<file path="config.mk">
export PLATFORM = ihp-sg13g2
export DESIGN_NAME = seg7_ctrl
export DESIGN_NICKNAME = d
export VERILOG_FILES = /design/src/rtl/seg7_ctrl.sv
export SDC_FILE = /design/constraint.sdc
export NUM_CORES = 1
export LEC_CHECK = 0
export BUFFER_PORTS_ARGS = -buffer_cell sg13g2_buf_2
export CORE_UTILIZATION = 58
export CTS_CLUSTER_DIAMETER = 200
export DETAILED_ROUTE_END_ITERATION = 8
export GPL_ROUTABILITY_DRIVEN = 0
export PLACE_DENSITY = 0.9
export SLEW_MARGIN = 10
export SYNTH_ARGS = -nofsm -noshare
export SYNTH_HDL_FRONTEND = slang
export SYNTH_SLANG_ARGS = --single-unit
</file>
<file path="constraint.sdc">
create_clock -name clk -period 2.4 [get_ports clk]
set_input_delay 0.24 -clock clk [delete_from_list [all_inputs] [get_ports clk]]
set_output_delay 0.24 -clock clk [all_outputs]
set_load 0.03 [all_outputs]
</file>
<file path="src/rtl/seg7_ctrl.sv">
// seg7_ctrl: bus-side latch for a 32-bit word, shown as eight hex digits on a
// common-anode seven-segment display by time-multiplexing the anodes.
module seg7_ctrl #(
    parameter int SCAN_BITS = 15
) (
    input  logic        clk,
    input  logic        rstn,
    input  logic        seg7_we,
    input  logic [31:0] cpuseg7_data,
    input  logic        lz_blank,
    output logic [31:0] disp_data_o,
    output logic [7:0]  disp_an_o,
    output logic [7:0]  disp_seg_o
);

    localparam int CNT_W = SCAN_BITS + 3;

    logic [CNT_W-1:0] r_cnt;
    logic [31:0]      r_data;
    logic [7:0]       r_an;
    logic [7:0]       r_seg;

    logic [2:0]       w_dig;
    logic [3:0]       w_nib;
    logic [2:0]       w_msd;
    logic             w_blank;
    logic [7:0]       w_seg;

    // Active-low segment pattern {dp,g,f,e,d,c,b,a}; dp is never lit.
    function automatic logic [7:0] hex2seg(input logic [3:0] nib);
        logic [7:0] s;
        case (nib)
            4'h0: s = 8'hC0;
            4'h1: s = 8'hF9;
            4'h2: s = 8'hA4;
            4'h3: s = 8'hB0;
            4'h4: s = 8'h99;
            4'h5: s = 8'h92;
            4'h6: s = 8'h82;
            4'h7: s = 8'hF8;
            4'h8: s = 8'h80;
            4'h9: s = 8'h90;
            4'hA: s = 8'h88;
            4'hB: s = 8'h83;
            4'hC: s = 8'hC6;
            4'hD: s = 8'hA1;
            4'hE: s = 8'h86;
            default: s = 8'h8E;
        endcase
        return s;
    endfunction

    // Digit index is the top three counter bits, so each digit dwells 2^SCAN_BITS cycles.
    assign w_dig = r_cnt[CNT_W-1 -: 3];
    assign w_nib = r_data[w_dig*4 +: 4];

    // Position of the most significant nonzero nibble (0 for an all-zero word).
    always_comb begin
        w_msd = 3'd0;
        for (int i = 1; i < 8; i++) begin
            if (r_data[i*4 +: 4] != 4'h0) w_msd = 3'(i);
        end
    end

    assign w_blank = lz_blank && (w_dig > w_msd);
    assign w_seg   = w_blank ? 8'hFF : hex2seg(w_nib);

    // Free-running scan counter, wraps naturally at all-ones.
    always_ff @(posedge clk or negedge rstn) begin
        if (!rstn) r_cnt <= '0;
        else       r_cnt <= r_cnt + 1'b1;
    end

    // Display word: captured on a bus write, otherwise held.
    always_ff @(posedge clk or negedge rstn) begin
        if (!rstn)        r_data <= '0;
        else if (seg7_we) r_data <= cpuseg7_data;
    end

    // Registered drives use the pre-edge counter and data, so a write and a
    // digit change landing on the same edge appear together one edge later.
    always_ff @(posedge clk or negedge rstn) begin
        if (!rstn) begin
            r_an  <= 8'hFF;
            r_seg <= 8'hFF;
        end else begin
            r_an  <= ~(8'd1 << w_dig);
            r_seg <= w_seg;
        end
    end

    assign disp_data_o = r_data;
    assign disp_an_o   = r_an;
    assign disp_seg_o  = r_seg;

endmodule

</file>
Yosys cells after proc, flatten, opt, wreduce, memory -nomap -nowiden. Memory sizes are Yosys's and may differ from the RTL's. Cells that the tools add are included.

Bits in registers: 66. Output and inout bits: 48. Word-level logic and storage cells: 26. Bits in read-only memories: 112. Memories kept: 1.

Magnitude comparators: 1. Mux-type cells: 8. Shift-type cells: 2. Reduce and logical (&&, ||, !) cells: 8. Add/sub/neg operators: 1. Bitwise logic cells: 1.

Memory list: (name not given) (depth 16, bits a word 7, read ports 1, clocked after Yosys merged registers in 0, wr ports 0, line 32) `case (nib)`.

Operator list (number): $shiftx 32x6->4 (1); $reduce_bool 4->1 (7); $add 18x1->18 const B (1); $mux 3 (4); $mux 8 (1); $not 8->8 (1); $shl 1x3->8 const A (1); $mux 2 (2); $gt 3x3->1 (1); $logic_and 1x1->1 (1); $mux 1 (1).

Logic depth before layout (Yosys ltp). Gate-level depths: netlist of the first run.

Depth in word-level cells: 11. Mapped depth: 8. Gate-level depth less buffers: 6.

Worst setup path before layout of the first run. OpenSTA, ideal clock, no wires.

Path type: reg-to-reg. Start: register r_cnt[16]. End: register r_seg[0] (netlist: disp_seg_o[0]). Arrival time: 1.081 ns. Clock period less this slack: 1.222 ns. Cell stages (with the launch flop): 8. Path slack: 1.178 ns. Buffers on the path: 2. Cells stage by stage: dfrbpq_1 > buf_16 > buf_16 > mux4_1 > a21oi_2 > xnor2_1 > mux2_1 > a221oi_1.

Longest elaborated chain between the ends: 3.

RTL lines: start: declaration (line 18) `logic [CNT_W-1:0] r_cnt;`; start signal: assignment (line 71) `else r_cnt <= r_cnt + 1'b1;`; $shiftx 32x6->4 or $gt 3x3->1 (tied branches) (line 55, 65); $mem_v2 16x7 or $logic_and 1x1->1 (tied branches); $mux 8 (*) (line 66) `assign w_seg = w_blank ? 8'hFF : hex2seg(w_nib);`; end signal: assignment (line 88) `r_seg <= w_seg;`; end: declaration (line 21) `logic [7:0] r_seg;`.

Every way passes the cells marked *; elsewhere a longest branch is shown, timed or not. A chain may end at the register's enable or synchronous reset.

Worst setup path in the final report of the first run. Same ends and word-level chain as after synthesis.

==> reports/results.ini, run 1 <==
[min_path]
hp-start = cpuseg7_data[3]
hold_class = in2reg

[sta]
drv_slew = 0
skew_ns = 0.00271
period_needed_ns = 1.64
timing.fmax_mhz = 610
finalCritPeriodShare = 0.683
slew_headroom = 0.827
setup_viol = 0
fin_hold_ws_ns = 0.0962
drv_fanout = 1
setup_tns_ns = 0
rsz0062_at_grt = false
hold_viol_final = 0
worst_slew_pin_slew_ns = 0.433

[flow_run]
max-cap-violations = 0

[critical_path]
path_cells = buf_1 -> mux4_1 -> and2_1 -> a21oi_2 -> buf_1 -> xnor2_1 -> mux2_1 -> a221oi_1
cp_num_buf_inv = 2
arrival_ns = 1.82
critPathSlowestCell = mux4_1
cp.required_ns = 2.59
startpoint_type = register
cpPeakStageDelay_ns = 0.30
cp_max_fo = 8
path_class = reg2reg
crit_path_end_kind = register
cp_common_cell = buf_1
reg2reg_from = r_cnt[16]
worstSetupStartpoint = r_cnt[16]
cp_top_family = buffers and inverters

[clock_tree]
cts_sinks = 65
clk_latency_ns = 0.33
clock-root-buffer = buf_4
clk_pin_slew_ns = 0.03
htreeDepth = 4
cts_tree = built
cts_resized = 0
clockBufferDepth = 2
numCtsBuffers = 17
cts_setup_buffers = 0
postCtsHoldBufs = 0

[floorplan]
core_area_um2 = 9210
taps = 0
die_h_um = 133
dieArea_um2 = 17700
ios = 84
row_count = 25
start_util = 0.606
fp.dieW_um = 133

[drt]
wl_metal3_mm = 4.52
postRouteAntennaNets = 0
wl_metal4_um = 472
drt_iter0_drc = 113
wl_metal2_mm = 5.19
drc = 0
wire_per_inst_um = 27.1
drt_first_pass_iters = 4
routed-via-count = 2224
totalWireLength_mm = 10.2
drt-vias-per-instance = 5.91
top_layer = Metal4

[synthesis]
syn_inst = 252
syn_area_um2 = 5580
synth.top_cell.area_share = 0.571
synth_area_per_cell_um2 = 22.1
ys_seq_elements = 65
synth_area_leader_cell = dfrbpq_1
synth_area_leaders = dfrbpq_1 (57%), mux2_1 (12%), mux4_1 (4.1%)
synthesis.nets = 288
ys_seq_area_frac = 0.571
synthDistinctLibCells = 34
yosysWarnings = 1
ys.flop_type = dfrbpq_1

[global_route]
grt_max_degree = 17
grtUsageTotal = 0.0828
antenna_found_initial = 0
grt_pass1_wl_mm = 15.9
overflow = 0
grt_pass1_vias = 2366

[run_status]
status = complete, but fails checks
violations = fanout limit

[layout]
layout.cells.non_filler = 376
areaGrowthSynthToFinish_pct = 20.7
fin_nets = 399
drive_gt1_frac = 0.282
diodes = 0

[power]
clkPwrFrac = 0.312
power_density_nw_per_um2 = 396
p_comb_frac = 0.102
p_int_mw = 2.16
ir_worst_vdd_mv = 3.41
power.switching_mw = 0.507
p_leak_nw = 206
p_seq_frac = 0.586
power.share.switching = 0.190

[placement]
dp_hpwl_mm = 7.66
port_buffers = 82
dp_cells = 344

==> logic make-up (layout without fill, tap and decap cells) <==
group | Yosys count | after routing | share of synthesized area
muxes | 44 | 44 | 0.165
other | 1 | 1 | 0.00130
and+or+nand+nor | 68 | 68 | 0.114
DFF | 65 | 65 | 0.571
xor gates and xnor gates | 18 | 18 | 0.0468
AOI/OAI and AO/OA | 19 | 19 | 0.0371
buffers and inverters | 37 | 161 | 0.0651
==> worst reg2reg max path: cells and delay by family (launching register included) <==
| family | cells | stage delay, ns |
|---|---|---|
| mux | 2 | 0.42 |
| simple gates | 1 | 0.10 |
| compound gates | 2 | 0.21 |
| flops | 1 | 0.21 |
| buf+inv | 2 | 0.46 |
| xor+xnor | 1 | 0.10 |
==> through the flow <==
stage	instance area (µm²)	util	setup slack (ns)	power (mW)
floorplan	5580	-	1.18	1.73
global placement	6260	0.680	0.868	1.84
detailed placement	6260	0.680	0.793	1.85
CTS	6730	0.731	0.779	2.68
global route	6730	0.731	0.670	2.75
finish	6730	0.731	0.761	2.67
==> area by class of cell <==
| type | count | area [µm²] |
|---|---|---|
| Timing Repair Buffer | 105 | 911 |
| Clock buffer | 17 | 392 |
| Clock inverter | 15 | 81.6 |
| Sequential cell | 65 | 3180 |
| Tie cell | 1 | 7.26 |
| Multi-Input combinational cell | 149 | 2020 |
| Inverter | 24 | 132 |
| Fill cell | 379 | 2480 |
==> routing by layer <==
layer	vias to the layer above	global-route usage
Metal2	992	0.207
Metal5	-	0
Metal1	1161	-
Metal3	71	0.132
Metal4	0	0.00186
==> cell usage after synthesis, drive strengths merged (7+ instances only) <==
cell and count:
nand3 9, mux2 38, nor3 8, nor2 11, inv 24, buf 13, dfrbpq 65, xnor2 12
nand2 16, o21ai 7, nor4 8
==> power by group through the flow <==
stage | logic (mW) | registers (mW) | clock network, mW
4_1_cts | 0.274 | 1.56 | 0.845
6_report | 0.271 | 1.56 | 0.833
5_1_grt | 0.291 | 1.57 | 0.892
2_1_floorplan | 0.119 | 1.61 | 0
3_3_place_gp | 0.267 | 1.57 | 0
3_5_place_dp | 0.273 | 1.58 | 0
==> flip-flops by register name (all words and copies together), names as in the netlist <==
register and cells:
disp_data_o 32, r_cnt 18, disp_an_o 8, disp_seg_o 7
==> final timing paths <==
path	endpoint	slack, ns	cells after the start
max	disp_seg_o[0]	0.76	8
min	disp_data_o[3]	0.1	2
max reg2reg	disp_seg_o[0]	0.76	8
min reg2reg	r_cnt[13]	0.28	1
max in group asynchronous	disp_data_o[27]	1.60	4
min in group asynchronous	disp_data_o[30]	0.14	1
==> cells in the final DEF, fill, tap and decap left out, types with 5 or more instances in the layout <==
cell type,Yosys,routed
mux2_1,36,36
nand3_1,9,9
nor3_1,8,8
a21oi_1,5,5
nor4_1,6,6
o21ai_1,7,7
xor2_1,6,6
dfrbpq_1,65,65
nand2_1,16,16
buf_1,5,23
nor2_1,10,10
buf_2,2,82
buf_8,3,16
inv_1,23,38
xnor2_1,12,12
mux4_1,6,6
nand4_1,6,6
Note: power is estimated with default switching activity, not from simulation.
==> run 2: changes to the inputs <==
Settings changed: CORE_UTILIZATION 58 to 48, PLACE_DENSITY 0.9 to 0.79.
Clock period 2.4 ns to 1.39 ns, I/O delays scaled along.
==> reports/results.ini, run 2 (synthesis gave the netlist of run 1 again) <==
[run_status]
status = complete, but fails checks
violations = fanout limit

[critical_path]
arrival_ns = 1.53
cp.required_ns = 1.61
startpoint_type = register
path_class = reg2reg
crit_path_end_kind = register
cp_max_fo = 8

[power]
p_int_mw = 3.78
power.switching_mw = 0.885
p_leak_nw = 314
power.share.switching = 0.190
power_density_nw_per_um2 = 634
power.total_mw = 4.67
clkPwrFrac = 0.306
ir_worst_vdd_mv = 9.96
p_comb_frac = 0.115
p_seq_frac = 0.579

[drt]
wl_metal3_mm = 4.71
drc = 0
wl_metal4_um = 420
drt-vias-per-instance = 5.70
totalWireLength_mm = 11.4
drt_iter0_drc = 192
drt_first_pass_iters = 4
routed-via-count = 2395
postRouteAntennaNets = 0
wl_metal2_mm = 6.26
wire_per_inst_um = 27.1

[sta]
setup_tns_ns = 0
finalCritPeriodShare = 0.940
period_needed_ns = 1.31
skew_ns = 0.00427
drv_slew = 0
drv_fanout = 1
slew_headroom = 0.898
hold_viol_final = 0
worst_slew_pin_slew_ns = 0.255
setup_viol = 0
timing.fmax_mhz = 765

[layout]
utilization = 0.647
fin_nets = 443
diodes = 0
final_cell_mix = buf_2 (84), dfrbpq_1 (65), inv_1 (37)
layout_commonest_cell = buf_2
drive_gt1_frac = 0.264
areaGrowthSynthToFinish_pct = 32.0
largest_reg_flops = 32
layout.cells.non_filler = 420

[floorplan]
row_count = 28
dieArea_um2 = 20400
fp.dieW_um = 143
die_h_um = 143
core_area_um2 = 11400
start_util = 0.490
taps = 0
ios = 84

[global_route]
grt_max_degree = 17
grt_pass1_vias = 2534
grt_pass1_wl_mm = 17.6
grt_use_metal2 = 0.216
gr-usage-metal4 = 0
grtUsageTotal = 0.0803
gr-usage-metal3 = 0.117
overflow = 0
grt.busiest_layer = Metal2
antenna_found_initial = 0

[flow_run]
max-cap-violations = 0

[placement]
dp_cells = 355
dp_hpwl_mm = 8.01
port_buffers = 82

[clock_tree]
cts_tree = built
clock-root-buffer = buf_4
numCtsBuffers = 17
clockBufferDepth = 2
cts_sinks = 65
clk_latency_ns = 0.33
clk_pin_slew_ns = 0.03
htreeDepth = 4

[min_path]
hold_class = in2async

[run 2: cell types whose count changed in the layout (fill, tap and decap cells not counted), sizes merged]
cell / delta
dlygate4sd3: +31
buf: +13
[run 2: power by group through the flow]
stage	combinational, mW	clock, mW	sequential [mW]
detailed placement	0.477	0	2.72
global route	0.572	1.56	2.71
finish	0.537	1.43	2.70
CTS	0.531	1.46	2.70
floorplan	0.205	0	2.78
global placement	0.469	0	2.72
[run 2: per-layer routing]
| layer | vias up | part of all wire |
|---|---|---|
| Metal5 | - | 0 |
| Metal4 | 0 | 0.037 |
| Metal3 | 79 | 0.41 |
| Metal2 | 1056 | 0.55 |
| Metal1 | 1260 | - |
[run 2: worst max-delay path: stages, from the launching register on]
cell	delay, ns
dfrbpq_1	0.23
buf_4	0.16
mux4_1	0.15
mux2_1	0.13
buf_1	0.14
nor2b_1	0.13
mux2_2	0.13
mux2_1	0.09
inv_1	0.03
[run 2: path summary, 6_finish.rpt]
path	slack (ns)	startpoint	end	cells past startpoint
worst max-delay path	0.08	r_cnt[17]	disp_seg_o[6]	8
worst min-delay path	0.05	rstn	disp_data_o[22]	1
worst max register to register	0.08	r_cnt[17]	disp_seg_o[6]	8
worst min register to register	0.28	r_cnt[13]	r_cnt[13]	1
max in group asynchronous	0.90	rstn	disp_data_o[1]	3
min in group clk	0.06	cpuseg7_data[12]	disp_data_o[12]	2
[run 2: layout make-up]
cell class	count	area, µm²
clock buffers	17	392
clock inverters	15	81.6
fillers	517	4020
inverters	24	134
multi-input cells	149	2020
flip-flops and latches	65	3180
tie cells	1	7.26
repair buffers	149	1540
[run 2: what timing repair did]
action | CTS | global route
hold buffers | 31 | 0
setup buffers | 0 | 2
endpoints found under the hold margin | 31 | 0
endpoints found under the setup margin | 0 | 5
gates resized for setup | 0 | 3
[run 2: metrics by stage]
step / instance area, µm² / hold slack, ns / worst slack (ns)
floorplan: 5580 / 0.236 / 0.168
global placement: 6360 / 0.271 / 0.111
detailed placement: 6360 / 0.273 / 0.0528
CTS: 7340 / 0.00372 / 0.0427
global route: 7360 / 0.0230 / -0.00115
finish: 7360 / 0.0520 / 0.0830
==> run 3: changes to the inputs <==
Settings changed: CORE_UTILIZATION 48 to 53, PLACE_DENSITY 0.79 to 0.83.
Clock period 1.39 ns to 1.3 ns, I/O delays scaled along.
==> reports/results.ini, run 3 (synthesis gave the netlist of run 1 again) <==
[global_route]
grt_pass1_wl_mm = 17.8
grtUsageTotal = 0.0864
grt_max_degree = 17
grt_pass1_vias = 2551
antenna_found_initial = 0
overflow = 0

[layout]
fin_nets = 458
regArea_um2 = 3190
largest_reg_flops = 32
layout.cells.non_filler = 435
final_cell_mix = buf_2 (88), dfrbpq_1 (61), buf_1 (40)
areaGrowthSynthToFinish_pct = 34.8
drive_gt1_frac = 0.285
utilization = 0.748
diodes = 0
multi_input_area_um2 = 2030
num-fill-cells = 413
layout_commonest_cell = buf_2

[clock_tree]
cts_tree = built
cts_sinks = 65
clock-root-buffer = buf_4
numCtsBuffers = 17
clockBufferDepth = 2
clk_pin_slew_ns = 0.03
clk_latency_ns = 0.33
htreeDepth = 4

[placement]
dp_hpwl_mm = 8.14
port_buffers = 82
dp_cells = 362

[floorplan]
row_count = 26
ios = 84
start_util = 0.555
fp.dieW_um = 138
die_h_um = 138
dieArea_um2 = 18900
core_area_um2 = 10000
taps = 0

[critical_path]
cp_max_fo = 7
worstSetupStartpoint = r_cnt[16]
arrival_ns = 1.48
critPathCapture = disp_seg_o[0]
path_class = reg2reg
startpoint_type = register
r2r_end = disp_seg_o[0]
reg2reg_from = r_cnt[16]
r2r_setup_slack_ns = 0.005
cp.required_ns = 1.49
reg2reg_depth = 7
crit_path_end_kind = register

[drt]
routed-via-count = 2576
drc = 0
drt_first_pass_iters = 4
totalWireLength_mm = 12.0
drt_iter0_drc = 187
drt-vias-per-instance = 5.92
postRouteAntennaNets = 0
wl_metal2_mm = 6.60
wl_metal4_um = 631
wl_metal3_mm = 4.73
wire_per_inst_um = 27.5

[flow_run]
max-cap-violations = 0

[sta]
setup_tns_ns = 0
slew_headroom = 0.899
skew_ns = 0.00519
setup_viol = 0
drv_slew = 0
drv_fanout = 1
worst_slew_pin_slew_ns = 0.253
finalCritPeriodShare = 0.996
timing.fmax_mhz = 772
period_needed_ns = 1.30
fin_hold_ws_ns = 0.0473
hold_viol_final = 0
rsz0062_at_grt = true

[power]
power_density_nw_per_um2 = 670
power.total_mw = 5.03
ir_worst_vdd_mv = 6.04
p_leak_nw = 222

[min_path]
hold_class = in2async

[run_status]
status = complete, but fails checks
violations = fanout limit

==> run 3: changes by cell type in the layout (fill, tap and decap cells not counted) <==
cell           previous run  this run
and2_2                    0         1
nor2b_1                   2         0
nor2b_2                   0         2
dlygate4sd3_1            31        32
buf_2                    84        88
buf_4                     2         4
dfrbpq_2                  0         4
dfrbpq_1                 65        61
and2_1                    3         2
buf_1                    32        40
==> run 3: repair_timing <==
action / CTS / global route
hold endpoints to repair: 31 / 1
gates resized for setup: 1 / 12
setup buffers: 0 / 9
pin swaps: 0 / 8
setup endpoints to repair: 2 / 9
hold buffers: 31 / 1
==> run 3: cell type report <==
type / instances / share of cell area
inverters: 24 / 0.0179
tie cells: 1 / 0.000965
repair buffers: 164 / 0.223
flip-flops and latches: 65 / 0.425
multi-input cells: 149 / 0.270
clock inverters: 15 / 0.0109
clock buffers: 17 / 0.0521
==> run 3: stage by stage <==
| stage | setup slack, ns | instance area, µm² |
|---|---|---|
| floorplan | 0.0776 | 5580 |
| global placement | 0.0460 | 6420 |
| detailed placement | -0.0181 | 6420 |
| CTS | 0.00124 | 7400 |
| global route | -0.0636 | 7520 |
| finish | 0.00472 | 7520 |
==> run 3: report_power, final <==
| part | switching (mW) | internal, mW |
|---|---|---|
| Combinational | 0.312 | 0.292 |
| Clock | 0.584 | 0.961 |
| Sequential | 0.0760 | 2.81 |
==> run 3: metal layers <==
| layer | share of wire | track usage | up-vias |
|---|---|---|---|
| Metal1 | - | - | 1285 |
| Metal2 | 0.55 | 0.241 | 1192 |
| Metal3 | 0.40 | 0.119 | 97 |
| Metal4 | 0.053 | 0.00171 | 2 |
| Metal5 | 0.00042 | 0 | - |
==> run 3: worst min-delay path by stage <==
stage                           from               to  cells after the start
detailed placement         r_cnt[12]        r_cnt[12]                      1
finish                          rstn  disp_data_o[25]                      1
global route                    rstn         r_cnt[8]                      1
CTS                 cpuseg7_data[18]  disp_data_o[18]                      2
floorplan                       rstn     disp_an_o[0]                      0
global placement           r_cnt[13]        r_cnt[13]                      1
==> run 3: worst max-delay path, cell delays in order, from the launching register on <==
cell and delay [ns]:
dfrbpq_2 0.20, buf_8 0.10, mux4_1 0.22, and2_1 0.09, a21oi_2 0.14, xnor2_1 0.13, mux2_1 0.14, a221oi_1 0.14
